<file path="config.mk">
export PLATFORM = asap7
export DESIGN_NAME = semaforo_sequencer
export DESIGN_NICKNAME = d
export VERILOG_FILES = /design/src/rtl/semaforo_pkg.sv /design/src/rtl/semaforo_sequencer_tick_gen.sv /design/src/rtl/semaforo_sequencer.sv
export SDC_FILE = /design/constraint.sdc
export NUM_CORES = 1
export LEC_CHECK = 0
export BUFFER_PORTS_ARGS = -buffer_cell BUFx2_ASAP7_75t_R
export CAP_MARGIN = 20
export CORE_MARGIN = 1
export CORE_UTILIZATION = 36
export CORNER = BC
export CTS_CLUSTER_DIAMETER = 5
export CTS_CLUSTER_SIZE = 30
export DETAILED_ROUTE_END_ITERATION = 10
export MAX_ROUTING_LAYER = M5
export SLEW_MARGIN = 20
export SYNTH_ARGS = -nofsm -noshare
export SYNTH_HDL_FRONTEND = slang
export SYNTH_SLANG_ARGS = --single-unit
export TNS_END_PERCENT = 5
</file>
<file path="constraint.sdc">
# times in ps, capacitances in fF
create_clock -name clk -period 380 [get_ports clk]
set_clock_uncertainty 15 [all_clocks]
set_input_delay 38 -clock clk [delete_from_list [all_inputs] [get_ports clk]]
set_output_delay 38 -clock clk [all_outputs]
set_load 1 [all_outputs]
</file>
<file path="src/rtl/semaforo_pkg.sv">
// Shared types, phase-code constants and helpers for the intersection phase sequencer.
package semaforo_pkg;

  typedef enum logic [1:0] {
    StFlash,
    StGreen,
    StAmber,
    StExt
  } state_t;

  typedef enum logic [1:0] {
    ModeFlash = 2'd0,
    ModeAuto  = 2'd1,
    ModeExt   = 2'd2
  } mode_t;

  localparam logic [3:0] CICLO_FLASH = 4'd0;
  localparam logic [3:0] CICLO_MAX   = 4'd8;

  function automatic logic [3:0] green_code(input logic [1:0] n);
    return {1'b0, n, 1'b1};
  endfunction

  function automatic logic [3:0] amber_code(input logic [1:0] n);
    return {1'b0, n, 1'b0} + 4'd2;
  endfunction

endpackage

</file>
<file path="src/rtl/semaforo_sequencer_tick_gen.sv">
// Prescaler: half-second strobe, 1 Hz blink square wave and a once-per-second strobe.
module tick_gen #(
  parameter int unsigned CLK_HZ = 27_000_000
) (
  input  logic clk,
  input  logic rst,
  output logic half_tick,
  output logic sec_tick,
  output logic blink
);

  localparam int unsigned Half = CLK_HZ / 2;
  localparam int unsigned CntW = (Half > 1) ? $clog2(Half) : 1;

  logic [CntW-1:0] cnt_q, cnt_d;
  logic            blink_q, blink_d;

  assign half_tick = (cnt_q == CntW'(Half - 1));
  // Second boundary lands on the falling edge of blink.
  assign sec_tick  = half_tick & blink_q;
  assign blink     = blink_q;

  always_comb begin
    cnt_d   = half_tick ? '0 : cnt_q + 1'b1;
    blink_d = blink_q ^ half_tick;
  end

  always_ff @(posedge clk) begin
    if (rst) begin
      cnt_q   <= '0;
      blink_q <= 1'b0;
    end else begin
      cnt_q   <= cnt_d;
      blink_q <= blink_d;
    end
  end

endmodule

</file>
<file path="src/rtl/semaforo_sequencer.sv">
// Four-approach phase sequencer: local green/amber cycling or ESP32 pass-through with a
// heartbeat watchdog, falling back to flashing amber between modes.
module semaforo_sequencer
  import semaforo_pkg::*;
#(
  parameter int unsigned CLK_HZ  = 27_000_000,
  parameter int unsigned GREEN_S = 20,
  parameter int unsigned BLINK_S = 3,
  parameter int unsigned AMBER_S = 3,
  parameter int unsigned FLASH_S = 5,
  parameter int unsigned WDT_S   = 3
) (
  input  logic       clk,
  input  logic       rst,
  input  logic       auto_en,
  input  logic [3:0] esp_ciclo,
  input  logic       esp_dest,
  input  logic       esp_alive,
  output logic [3:0] ciclo,
  output logic       destello,
  output logic       blink,
  output logic [1:0] mode,
  output logic       wdt_fault
);

  localparam int unsigned MaxGf = (GREEN_S > FLASH_S) ? GREEN_S : FLASH_S;
  localparam int unsigned MaxS  = (MaxGf > AMBER_S) ? MaxGf : AMBER_S;
  localparam int unsigned SecW  = $clog2(MaxS + 1);
  localparam int unsigned WdtW  = (WDT_S > 1) ? $clog2(WDT_S) : 1;

  localparam logic [SecW-1:0] FlashLast  = SecW'(FLASH_S - 1);
  localparam logic [SecW-1:0] GreenLast  = SecW'(GREEN_S - 1);
  localparam logic [SecW-1:0] AmberLast  = SecW'(AMBER_S - 1);
  localparam logic [SecW-1:0] GreenBlink = SecW'(GREEN_S - BLINK_S);
  localparam logic [WdtW-1:0] WdtLast    = WdtW'(WDT_S - 1);

  // {auto_en, esp_dest, esp_alive, esp_ciclo}
  logic [6:0] sync1_q, sync2_q;
  logic       auto_s, dest_s, alive_s;
  logic [3:0] ciclo_s;

  always_ff @(posedge clk) begin
    if (rst) begin
      sync1_q <= '0;
      sync2_q <= '0;
    end else begin
      sync1_q <= {auto_en, esp_dest, esp_alive, esp_ciclo};
      sync2_q <= sync1_q;
    end
  end

  assign auto_s  = sync2_q[6];
  assign dest_s  = sync2_q[5];
  assign alive_s = sync2_q[4];
  assign ciclo_s = sync2_q[3:0];

  logic half_tick, sec_tick, blink_nx;

  tick_gen #(
    .CLK_HZ(CLK_HZ)
  ) u_tick_gen (
    .clk      (clk),
    .rst      (rst),
    .half_tick(half_tick),
    .sec_tick (sec_tick),
    .blink    (blink)
  );

  // Blink value visible alongside the registered outputs.
  assign blink_nx = blink ^ half_tick;

  logic            alive_prev_q, alive_edge;
  logic [WdtW-1:0] wdt_cnt_q, wdt_cnt_d;
  logic            wdt_fault_q, wdt_fault_d;

  assign alive_edge = alive_s ^ alive_prev_q;

  always_comb begin
    wdt_cnt_d   = wdt_cnt_q;
    wdt_fault_d = wdt_fault_q;
    if (alive_edge) begin
      wdt_cnt_d   = '0;
      wdt_fault_d = 1'b0;
    end else if (sec_tick && !wdt_fault_q) begin
      if (wdt_cnt_q == WdtLast) wdt_fault_d = 1'b1;
      else                      wdt_cnt_d   = wdt_cnt_q + 1'b1;
    end
  end

  state_t          state_q, state_d;
  logic [1:0]      appr_q, appr_d;
  logic [SecW-1:0] sec_q, sec_d;
  logic [3:0]      ciclo_q, ciclo_d;
  logic            dest_q, dest_d;
  mode_t           mode_q, mode_d;

  always_ff @(posedge clk) begin
    if (rst) begin
      alive_prev_q <= 1'b0;
      wdt_cnt_q    <= '0;
      wdt_fault_q  <= 1'b0;
      state_q      <= StFlash;
      appr_q       <= 2'd0;
      sec_q        <= '0;
      ciclo_q      <= CICLO_FLASH;
      dest_q       <= 1'b0;
      mode_q       <= ModeFlash;
    end else begin
      alive_prev_q <= alive_s;
      wdt_cnt_q    <= wdt_cnt_d;
      wdt_fault_q  <= wdt_fault_d;
      state_q      <= state_d;
      appr_q       <= appr_d;
      sec_q        <= sec_d;
      ciclo_q      <= ciclo_d;
      dest_q       <= dest_d;
      mode_q       <= mode_d;
    end
  end

  always_comb begin
    state_d = state_q;
    appr_d  = appr_q;
    sec_d   = sec_tick ? sec_q + 1'b1 : sec_q;
    unique case (state_q)
      StFlash: begin
        if (sec_tick && sec_q == FlashLast) begin
          sec_d = '0;
          if (auto_s) begin
            state_d = StGreen;
            appr_d  = 2'd0;
          end else if (!wdt_fault_d) begin
            state_d = StExt;
          end
        end
      end
      StGreen: begin
        if (sec_tick && sec_q == GreenLast) begin
          sec_d   = '0;
          state_d = StAmber;
        end
      end
      StAmber: begin
        if (sec_tick && sec_q == AmberLast) begin
          sec_d = '0;
          if (auto_s) begin
            state_d = StGreen;
            appr_d  = appr_q + 2'd1;
          end else begin
            state_d = StFlash;
          end
        end
      end
      StExt: begin
        sec_d = '0;
        // wdt_fault is always clear while in EXT, so a set here is its rising edge.
        if (wdt_fault_d || auto_s) state_d = StFlash;
      end
    endcase
  end

  always_comb begin
    ciclo_d = CICLO_FLASH;
    dest_d  = 1'b0;
    mode_d  = ModeFlash;
    unique case (state_d)
      StFlash: dest_d = blink_nx;
      StGreen: begin
        ciclo_d = green_code(appr_d);
        dest_d  = blink_nx & (sec_d >= GreenBlink);
        mode_d  = ModeAuto;
      end
      StAmber: begin
        ciclo_d = amber_code(appr_d);
        mode_d  = ModeAuto;
      end
      StExt: begin
        ciclo_d = (ciclo_s <= CICLO_MAX) ? ciclo_s : CICLO_FLASH;
        dest_d  = dest_s & blink_nx;
        mode_d  = ModeExt;
      end
    endcase
  end

  assign ciclo     = ciclo_q;
  assign destello  = dest_q;
  assign mode      = mode_q;
  assign wdt_fault = wdt_fault_q;

endmodule
</file>
==> results of run 1 <==
==> flip-flops by register name, summed over array words and instances, names as in the netlist <==
signal / cells
alive_prev_q: 1
appr_q: 2
ciclo: 4
destello: 1
mode: 2
sec_q: 5
state_q: 2
sync1_q: 7
sync2_q: 7
u_tick_gen.blink: 1
u_tick_gen.cnt_q: 24
wdt_cnt_q: 2
wdt_fault: 1
==> per-layer routing <==
layer	wire (um)	global-route usage	share of wire
M4	43	0.01380	0.069
M2	261	0.1223	0.42
M3	299	0.09713	0.48
M7	0	-	0
M6	0	-	0
M5	22	0.02531	0.035
==> report_power, final <==
group | switching, mW | internal, mW
logic | 0.00791 | 0.00869
registers | 0.00314 | 0.236
clock network | 0.0957 | 0.114
==> Yosys cell counts (2+ instances only) <==
| library cell | n |
|---|---|
| AND4x1 | 3 |
| NOR2x1 | 17 |
| AND5x1 | 3 |
| OR2x2 | 14 |
| AOI21x1 | 2 |
| NAND2x1 | 19 |
| AND2x2 | 19 |
| OA21x2 | 3 |
| NOR3x1 | 4 |
| OR3x1 | 12 |
| OR4x1 | 11 |
| OAI21x1 | 13 |
| AO221x1 | 2 |
| XNOR2x2 | 4 |
| DFFHQNx1 | 59 |
| XOR2x2 | 4 |
| OR5x1 | 10 |
| INVx1 | 29 |
| AO21x1 | 7 |
| OA211x2 | 6 |
| BUFx3 | 2 |
| AND3x1 | 27 |
| AO32x1 | 2 |
| AOI211x1 | 3 |
| BUFx2 | 10 |
==> worst max-delay path by stage <==
stage / endpoint / slack (ps)
floorplan: u_tick_gen.cnt_q[22]$_SDFF_PP0_ / 44
global placement: u_tick_gen.cnt_q[22]$_SDFF_PP0_ / 46
detailed placement: ciclo[1]$_SDFF_PP0_ / 42
CTS: ciclo[1]$_SDFF_PP0_ / 44
global route: u_tick_gen.cnt_q[22]$_SDFF_PP0_ / 33
finish: u_tick_gen.cnt_q[22]$_SDFF_PP0_ / 44
==> metrics by stage <==
stage | area (sq um) | hold slack [ps] | cells | power, mW | setup slack (ps)
after global placement | 42.85 | 17.97 | 381 | 0.2617 | 45.95
after global routing | 45.82 | 4.347 | 411 | 0.4758 | 33.40
after floorplan | 39.80 | 17.84 | 295 | 0.2593 | 44.01
after detailed placement | 42.85 | 18.11 | 381 | 0.2617 | 42.47
after CTS | 45.82 | 4.398 | 411 | 0.4671 | 43.57
final | 45.82 | 3.608 | 411 | 0.4647 | 44.29
==> layout by cell type, fill, tap and decap left out, types with 6 or more instances in the layout <==
cell type and instances:
AND2x2 19, AND3x1 27, AO21x1 7, BUFx2 40, DFFHQNx1 59, INVx1 29, NAND2x1 19, NOR2x1 17
OA211x2 6, OAI21x1 13, OR2x2 14, OR3x1 12, OR4x1 11, OR5x1 10
==> cell type report <==
cell class	instances	share of cell area
clock inverters	3	0.006045
repair buffers	36	0.06013
flip-flops and latches	59	0.3754
inverters	29	0.02768
well taps	76	0.04836
clock buffers	13	0.03659
multi-input cells	195	0.4458
==> logic make-up after synthesis <==
family / after synthesis / synth area share
compound gates: 43 / 0.1326
xor+xnor: 9 / 0.03663
buf+inv: 41 / 0.05458
flops: 59 / 0.4322
simple gates: 143 / 0.3440
==> worst max-delay path, delay by kind of cell, from the launching register on <==
family | cells | cell delay, ps
xor+xnor | 1 | 26
buf+inv | 1 | 18
flops | 1 | 53
simple gates | 7 | 214
==> results.ini, run 1 <==
[detailed_routing]
antenna_left = 0
totalWireLength_um = 626
vias_per_cell = 6.426
wl_per_cell_um = 1.523
drc = 0
dr.pass1.iters = 3
drt_iter0_markers = 83
via_count = 2641

[global_routing]
grt_pass1_vias = 2467
grt_start_max_net_pins = 22
grt_pass1_wl_um = 1055
grt-ovfl-total = 0
grt_util_all_layers = 0.06840

[layout]
antenna_cells = 0
fillers = 511
drive_above_1_share = 0.3194
area_growth_syn_to_layout_pct = 15.13
fin_util = 0.4263
ff_latch_area_sq_um = 17.20
finalNetCount = 339
multiInputGateArea_sq_um = 20.43

[clock_tree]
clock-sinks = 59
cts_inserted_buffers = 9
tritoncts = built
clockBufferDepth = 2
htreeDepth = 3
cts_root_buf = BUFx2
cts_hold_buf = 14
clk_latency_ps = 46
ctsResizeCount = 0
clk_pin_slew_ps = 25
post-cts-setup-buffers = 0

[synthesis]
synth_nets = 304
synthCells = 295
synth-main-ff-cell = DFFHQNx1
syn_area_sq_um = 39.80
yosysSeqAreaShare = 0.4322
synth.area.top_cells = DFFHQNx1, AND3x1, AND2x2, NAND2x1, OAI21x1
yosys.area.top_type = DFFHQNx1
ys_types = 35
ys_async_sr_fraction = 0
ys_ff_latch = 59
ys_warn_count = 1
yosysTopAreaCellShare = 0.4322
synth.avg_cell_area_sq_um = 0.1349

[timing]
period_needed_ps = 335.7
slew_viol_final = 0
worstMarginPinSlew_ps = 75.79
period_share = 0.8835
maxSlewHeadroom = 0.7631
rsz0062_at_grt = no
clock.fmax_mhz = 2979
tns_ps = 0
setup-violations-final = 0
final_hold_viol_count = 0

[floorplan]
die_area_sq_um = 156.6
start_util = 0.3703
die_h_um = 12.51
core_area_sq_um = 107.5
num_rows = 38
die_x_um = 12.51
num_io_pins = 18

[worst_hold_path]
hold_path_depth = 2
min_to = sync2_q[3]$_SDFF_PP0_
min_from = rst
hold_class = input port to flip-flop

[setup_path]
end_kind = flip-flop
cp_max_fo = 6
critPathSlowestCell = DFFHQNx1
start_kind = flip-flop
r2r_cells = 9
cp.arrival_ps = 359
r2r_slack_ps = 44
max_stage_delay_ps = 53
r2r-start = u_tick_gen.cnt_q[0]$_SDFF_PP0_
crit_path_start = u_tick_gen.cnt_q[0]$_SDFF_PP0_
critical_path.cell_chain = OR5x1 > BUFx3 > OR5x1 > OR4x1 > OR4x1 > OR2x2 > OR3x2 > XOR2x2 > AND2x2
cp.required_ps = 403
r2r-end = u_tick_gen.cnt_q[22]$_SDFF_PP0_
criticalPathCategory = flip-flop to flip-flop

[power_and_ir_drop]
p_leak_nw = 27.91
powerDensity_nw_per_um2 = 10140
ir_drop_v = 0.002523

[place]
io_buffer_count = 17
gp_congestion = 0.6034
dpl.hpwl_um = 451.3

[status]
status = complete, no violations

[flow_run]
drv_cap = 0

No activity file was read; power rests on OpenSTA's default activity.
==> inputs of run 2 (changes only) <==
--- a/config.mk
+++ b/config.mk
@@ -17,5 +17,7 @@
 export SLEW_MARGIN = 20
 export SYNTH_ARGS = -nofsm -noshare
 export SYNTH_HDL_FRONTEND = slang
+export SYNTH_HIERARCHICAL = 1
+export SYNTH_MINIMUM_KEEP_SIZE = 0
 export SYNTH_SLANG_ARGS = --single-unit
 export TNS_END_PERCENT = 5
==> run 2 against run 1 <==
Against the previous run: non-clock buffer count rose by 4; maximum frequency fell by 6.5%; clock-buffer cell count fell by 1; utilization fell by 1.6 points; total power fell by 5.4%; setup slack got worse by 23 ps; register-to-register slack got worse by 23 ps; design area rose by 4.9%; flip-flop and latch count did not move; hold slack improved by 7.6 ps; via count rose by 4.8%.
==> results.ini, run 2 <==
[clock_tree]
cts_hold_buf = 14
clk_latency_ps = 46
clockBufferDepth = 2
cts_root_buf = BUFx4
clock-sinks = 59
post-cts-setup-buffers = 0
htreeDepth = 3
tritoncts = built
clk_pin_slew_ps = 17
cts_inserted_buffers = 9
ctsResizeCount = 0

[setup_path]
cp.arrival_ps = 382
r2r-start = u_tick_gen/cnt_q[1]$_SDFF_PP0_
cp_max_fo = 5
cpMostUsedCell = OR5x1
r2r_cells = 10
max_stage_delay_ps = 47
r2r-end = ciclo[2]$_SDFF_PP0_
critical_path.cell_chain = OR5x1 > OR5x1 > OR3x4 > NOR2x1 > AND4x2 > AND5x2 > OA221x2 > OR2x6 > AND5x1 > OA31x2
cp.required_ps = 403
r2r_slack_ps = 21
criticalPathCategory = flip-flop to flip-flop
critPathSlowestCell = DFFHQNx1
end_kind = flip-flop
start_kind = flip-flop

[layout]
antenna_cells = 0
drive_above_1_share = 0.3894
finalNetCount = 362
design_area_sq_um = 48.07
largestRegisters = u_tick_gen/cnt_q (24), sync1_q (7), sync2_q (7)
final_cell_mix = DFFHQNx1, INVx1, BUFx2
largest_register = u_tick_gen/cnt_q
area_growth_syn_to_layout_pct = 12.14
largest_reg_flops = 24
fillers = 556
final_common_cell = DFFHQNx1

[synthesis]
yosysSeqAreaShare = 0.4014
synth-main-ff-cell = DFFHQNx1
synth_nets = 327
ys_top_cells_by_count = DFFHQNx1, INVx1, AND2x2
synth.avg_cell_area_sq_um = 0.1348
syn_area_sq_um = 42.87
ys_async_sr_fraction = 0
ys_warn_count = 33
ys_ff_latch = 59
yosys.area.top_type = DFFHQNx1
yosysTopAreaCellShare = 0.4014
synth_most_common_cell = DFFHQNx1
ys_types = 40
synthCells = 318
synth.area.top_cells = DFFHQNx1, AND2x2, AND3x1, INVx1, OAI21x1

[worst_hold_path]
min_to = sync2_q[6]$_SDFF_PP0_
hold_path_depth = 3
min_from = rst
hold_class = input port to flip-flop

[floorplan]
die_x_um = 12.91
num_io_pins = 18
die_h_um = 12.91
start_util = 0.3657
num_rows = 40
die_area_sq_um = 166.7
core_area_sq_um = 117.2

[status]
status = complete, no violations

[power_and_ir_drop]
p_int_mw = 0.3379
power.share.sequential = 0.545
powerDensity_nw_per_um2 = 9145
p_leak_nw = 30.61
pwr-share-clk = 0.415
ir_drop_v = 0.002242
p_switching_mw = 0.1017
swShare = 0.2312
power_mw = 0.4396
pwr-share-comb = 0.041

[place]
gp_congestion = 0.5868
dpl_worst_slack_ps = 19.42
dpl.hpwl_um = 490.6
io_buffer_count = 17
placed_cell_area_sq_um = 45.34

[timing]
slew_viol_final = 0
final_hold_viol_count = 0
worstMarginPinSlew_ps = 126.0
setup-violations-final = 0
tns_ps = 0
rsz0062_at_grt = no
period_needed_ps = 358.9
maxSlewHeadroom = 0.6063
period_share = 0.9444
clock.fmax_mhz = 2787
worst_slack_ps = 21.14

[global_routing]
grt-ovfl-total = 0
grt_util_all_layers = 0.06924
grt_pass1_vias = 2685
grt_start_max_net_pins = 22
grt_pass1_wl_um = 1162

[detailed_routing]
wl_per_cell_um = 1.561
via_count = 2769
vias_per_cell = 6.336
drc = 0
drt_iter0_markers = 61
dr.pass1.iters = 3
antenna_left = 0
totalWireLength_um = 682

[flow_run]
drv_cap = 0

## run 2: changes by cell type after synthesis, sizes merged, moves of 5 or more
cell and change:
AND3 -5, NAND2 -6, OR3 +6, INV +7
OA21 +7, AND2 +10, AND4 +5
## run 2: how the worst max path moves through the flow
stage,start,endpoint,cells past startpoint
final,u_tick_gen/cnt_q[1]$_SDFF_PP0_,ciclo[2]$_SDFF_PP0_,10
after CTS,u_tick_gen/cnt_q[1]$_SDFF_PP0_,ciclo[2]$_SDFF_PP0_,10
after global placement,u_tick_gen/cnt_q[3]$_SDFF_PP0_,ciclo[2]$_SDFF_PP0_,10
after floorplan,u_tick_gen/cnt_q[0]$_SDFF_PP0_,ciclo[2]$_SDFF_PP0_,12
after detailed placement,u_tick_gen/cnt_q[3]$_SDFF_PP0_,ciclo[2]$_SDFF_PP0_,10
after global routing,u_tick_gen/cnt_q[1]$_SDFF_PP0_,ciclo[2]$_SDFF_PP0_,10
## run 2: final cells by class
| type | count | area [sq um] | area share |
|---|---|---|---|
| Inverter | 36 | 1.575 | 0.03276 |
| Timing Repair Buffer | 40 | 3.033 | 0.06309 |
| Multi-Input combinational cell | 207 | 22.29 | 0.4638 |
| Clock buffer | 12 | 1.385 | 0.02881 |
| Tap cell | 80 | 2.333 | 0.04853 |
| Clock inverter | 3 | 0.2479 | 0.005156 |
| Sequential cell | 59 | 17.20 | 0.3579 |
## run 2: routing by layer
| layer | vias up | wire (um) | track usage |
|---|---|---|---|
| M7 | - | 0 | - |
| M6 | 0 | 0 | - |
| M5 | 0 | 22 | 0.02435 |
| M4 | 21 | 36 | 0.01419 |
| M3 | 101 | 335 | 0.1068 |
| M2 | 1471 | 286 | 0.1144 |
| M1 | 1176 | - | - |
## run 2: worst max-delay path: cells and delay by family, from the launching register on
| family | cells | cell delay [ps] |
|---|---|---|
| and+or+nand+nor | 8 | 245 |
| DFF | 1 | 47 |
| AOI/OAI and AO/OA | 2 | 42 |
## run 2: metrics by stage
stage                     hold WS, ps    util  cells
final                           11.26  0.4101    437
after global routing            10.55  0.4101    437
after CTS                      0.5430  0.4095    436
after detailed placement        18.09  0.3868    407
after global placement          18.05  0.3868    407
after floorplan                 17.83       -    318
## run 2: power by group through the flow
stage / combinational (mW) / sequential (mW) / clock [mW]
floorplan: 0.0120 / 0.248 / 0
global placement: 0.0147 / 0.248 / 0
detailed placement: 0.0147 / 0.248 / 0
CTS: 0.0179 / 0.240 / 0.185
global route: 0.0190 / 0.239 / 0.192
finish: 0.0179 / 0.239 / 0.182
## run 2: kinds of logic after synthesis
logic type,Yosys count,synth area share
buf+inv,52,0.07857
compound gates,51,0.1527
xor+xnor,10,0.03741
simple gates,146,0.3299
flops,59,0.4014
==> inputs of run 3 (changes only) <==
--- a/config.mk
+++ b/config.mk
@@ -5,7 +5,8 @@
 export SDC_FILE = /design/constraint.sdc
 export NUM_CORES = 1
 export LEC_CHECK = 0
-export BUFFER_PORTS_ARGS = -buffer_cell BUFx2_ASAP7_75t_R
+export ABC_AREA = 1
+export BUFFER_PORTS_ARGS = -buffer_cell BUFx4_ASAP7_75t_R
 export CAP_MARGIN = 20
 export CORE_MARGIN = 1
 export CORE_UTILIZATION = 36
==> run 3 against run 2 <==
Against the previous run: global-route usage decreased by 0.33 points; maximum frequency increased by 6.7%; hold slack got worse by 6.4 ps; largest cell class unchanged; largest power group is now clock; highest routed layer unchanged; flip-flop and latch count unchanged; wire length increased by 6.2%; setup slack improved by 22 ps; synthesized area increased by 19%; total power increased by 20%; clock power increased by 47%; critical endpoint unchanged; cell count increased by 16%; die area increased by 16%; register-to-register slack improved by 22 ps.
==> results.ini, run 3 <==
[floorplan]
die_x_um = 13.88
core_area_sq_um = 137.3
num_rows = 43
die_area_sq_um = 192.6
die_h_um = 13.88
num_io_pins = 18
start_util = 0.3700

[place]
dpl.hpwl_um = 566.5
gp_congestion = 0.5666
io_buffer_count = 17

[worst_hold_path]
hold_path_depth = 3
min_to = sync1_q[5]$_SDFF_PP0_
min_from = esp_dest
hold_class = input port to flip-flop

[synthesis]
yosysSeqAreaShare = 0.3387
yosys.area.top_type = DFFHQNx1
synth_most_common_cell = NOR2x1
ys_ff_latch = 59
ys_top_cells_by_count = NOR2x1, DFFHQNx1, NAND2x1
ys_warn_count = 33
synth-main-ff-cell = DFFHQNx1
synth.avg_cell_area_sq_um = 0.1296
ys_types = 29
ys_async_sr_fraction = 0
yosysTopAreaCellShare = 0.3387
synth_nets = 401
synth.area.top_cells = DFFHQNx1, NOR2x1, NAND2x1, NOR2x2, AOI21x1
synthCells = 392
syn_area_sq_um = 50.80

[power_and_ir_drop]
pwr-share-comb = 0.040
pwr-share-clk = 0.505
p_int_mw = 0.4241
swShare = 0.1962
powerDensity_nw_per_um2 = 9306
p_switching_mw = 0.1035
power_mw = 0.5277
power.share.sequential = 0.454
p_leak_nw = 34.76
ir_drop_v = 0.003087

[setup_path]
r2r_cells = 16
r2r_slack_ps = 44
cp_max_fo = 7
criticalPathCategory = flip-flop to flip-flop
cp.required_ps = 402
critPathSlowestCell = DFFHQNx1
end_kind = flip-flop
max_stage_delay_ps = 49
cp.arrival_ps = 359
r2r-start = u_tick_gen/cnt_q[0]$_SDFF_PP0_
r2r-end = ciclo[2]$_SDFF_PP0_
critical_path.cell_chain = NOR2x2 > NAND2x2 > NOR2x2 > NAND3x1 > NOR2x1 > INVx6 > NOR2x1 > NAND2x2 > NOR2x2 > NAND2x1 > INVx3 > NOR2x2 > NAND2x2 > NOR2x1 > NOR2x1 > AOI21x1
start_kind = flip-flop

[layout]
final_common_cell = NOR2x1
largest_register = u_tick_gen/cnt_q
largest_reg_flops = 24
drive_above_1_share = 0.3073
finalNetCount = 427
area_growth_syn_to_layout_pct = 11.62
antenna_cells = 0
final_cell_mix = NOR2x1, DFFHQNx1, NAND2x1
largestRegisters = u_tick_gen/cnt_q (24), sync1_q (7), sync2_q (7)

[flow_run]
drv_cap = 0

[status]
status = complete, no violations

[clock_tree]
clockBufferDepth = 2
clk_pin_slew_ps = 16
clock-sinks = 59
clk_latency_ps = 46
ctsResizeCount = 0
cts_hold_buf = 8
htreeDepth = 3
tritoncts = built
cts_inserted_buffers = 9
cts_root_buf = BUFx4
post-cts-setup-buffers = 0

[global_routing]
grt_pass1_vias = 2765
grt-ovfl-total = 0
grt_util_all_layers = 0.06594
grt_start_max_net_pins = 19
grt_pass1_wl_um = 1238

[timing]
worstMarginPinSlew_ps = 80.04
rsz0062_at_grt = no
tns_ps = 0
period_needed_ps = 336.4
clock.fmax_mhz = 2973
slew_viol_final = 0
setup-violations-final = 0
period_share = 0.8852
final_hold_viol_count = 0
maxSlewHeadroom = 0.7499

[detailed_routing]
drt_iter0_markers = 30
antenna_left = 0
dr.pass1.iters = 2
vias_per_cell = 5.550
drc = 0
via_count = 2825
wl_per_cell_um = 1.422
totalWireLength_um = 724

-- run 3: changes by cell type after synthesis, moves of 7 or more --
cell     delta
AND2x2      -8
AND3x1     -19
AOI21x1    +21
INVx1       +8
NAND2x1    +36
NAND2x2    +10
NAND3x1    +11
NOR2x1     +56
NOR2x2     +21
OA211x2     -9
OR3x1      -16
OR4x1       -9
OR5x1       -7
-- run 3: layout make-up --
| class | instances | area (sq um) |
|---|---|---|
| Clock buffer | 16 | 2.566 |
| Fill cell | 669 | 80.60 |
| Inverter | 51 | 2.406 |
| Multi-Input combinational cell | 271 | 29.61 |
| Sequential cell | 59 | 17.20 |
| Tap cell | 86 | 2.508 |
| Timing Repair Buffer | 26 | 2.406 |
-- run 3: per-layer routing --
metal  track usage  routed length [um]  part of all wire
M2          0.1245                 350              0.48
M3         0.08599                 308              0.43
M4         0.01375                  38             0.052
M5         0.02611                  27             0.037
M6               -                   0                 0
M7               -                   0                 0
-- run 3: kinds of logic after synthesis --
logic type | count (synthesis) | synth area share
AO/OA/AOI/OAI | 47 | 0.1042
AND/OR/NAND/NOR | 205 | 0.4188
XOR/XNOR | 19 | 0.05999
buffers and inverters | 62 | 0.07836
flip-flops | 59 | 0.3387
-- run 3: worst max-delay path by stage --
stage	start	endpoint	depth (start not counted)
after floorplan	u_tick_gen/cnt_q[0]$_SDFF_PP0_	ciclo[2]$_SDFF_PP0_	17
after global placement	u_tick_gen/cnt_q[0]$_SDFF_PP0_	ciclo[2]$_SDFF_PP0_	16
after detailed placement	u_tick_gen/cnt_q[0]$_SDFF_PP0_	ciclo[2]$_SDFF_PP0_	16
after CTS	u_tick_gen/cnt_q[0]$_SDFF_PP0_	ciclo[2]$_SDFF_PP0_	16
after global routing	u_tick_gen/cnt_q[0]$_SDFF_PP0_	ciclo[2]$_SDFF_PP0_	16
final	u_tick_gen/cnt_q[0]$_SDFF_PP0_	ciclo[2]$_SDFF_PP0_	16
-- run 3: critical path: cells and delay by family (launching register included) --
family                 cells  cell delay, ps
buffers and inverters      2              24
DFF                        1              49
and+or+nand+nor           13             226
AOI/OAI and AO/OA          1               8
-- run 3: through the flow --
step	std cells	utilization	instance area (sq um)	hold slack [ps]	worst slack [ps]
global placement	485	0.3900	53.55	17.99	46.29
detailed placement	485	0.3900	53.55	18.08	42.26
CTS	509	0.4130	56.70	2.282	43.32
floorplan	392	-	50.80	17.84	74.73
finish	509	0.4130	56.70	4.866	43.63
global route	509	0.4130	56.70	1.253	29.80
-- run 3: power groups by stage --
stage | clock [mW] | combinational (mW) | sequential [mW]
after floorplan | 0 | 0.0180 | 0.248
after global placement | 0 | 0.0195 | 0.248
after detailed placement | 0 | 0.0196 | 0.248
after CTS | 0.271 | 0.0214 | 0.240
after global routing | 0.278 | 0.0222 | 0.240
final | 0.267 | 0.0212 | 0.240
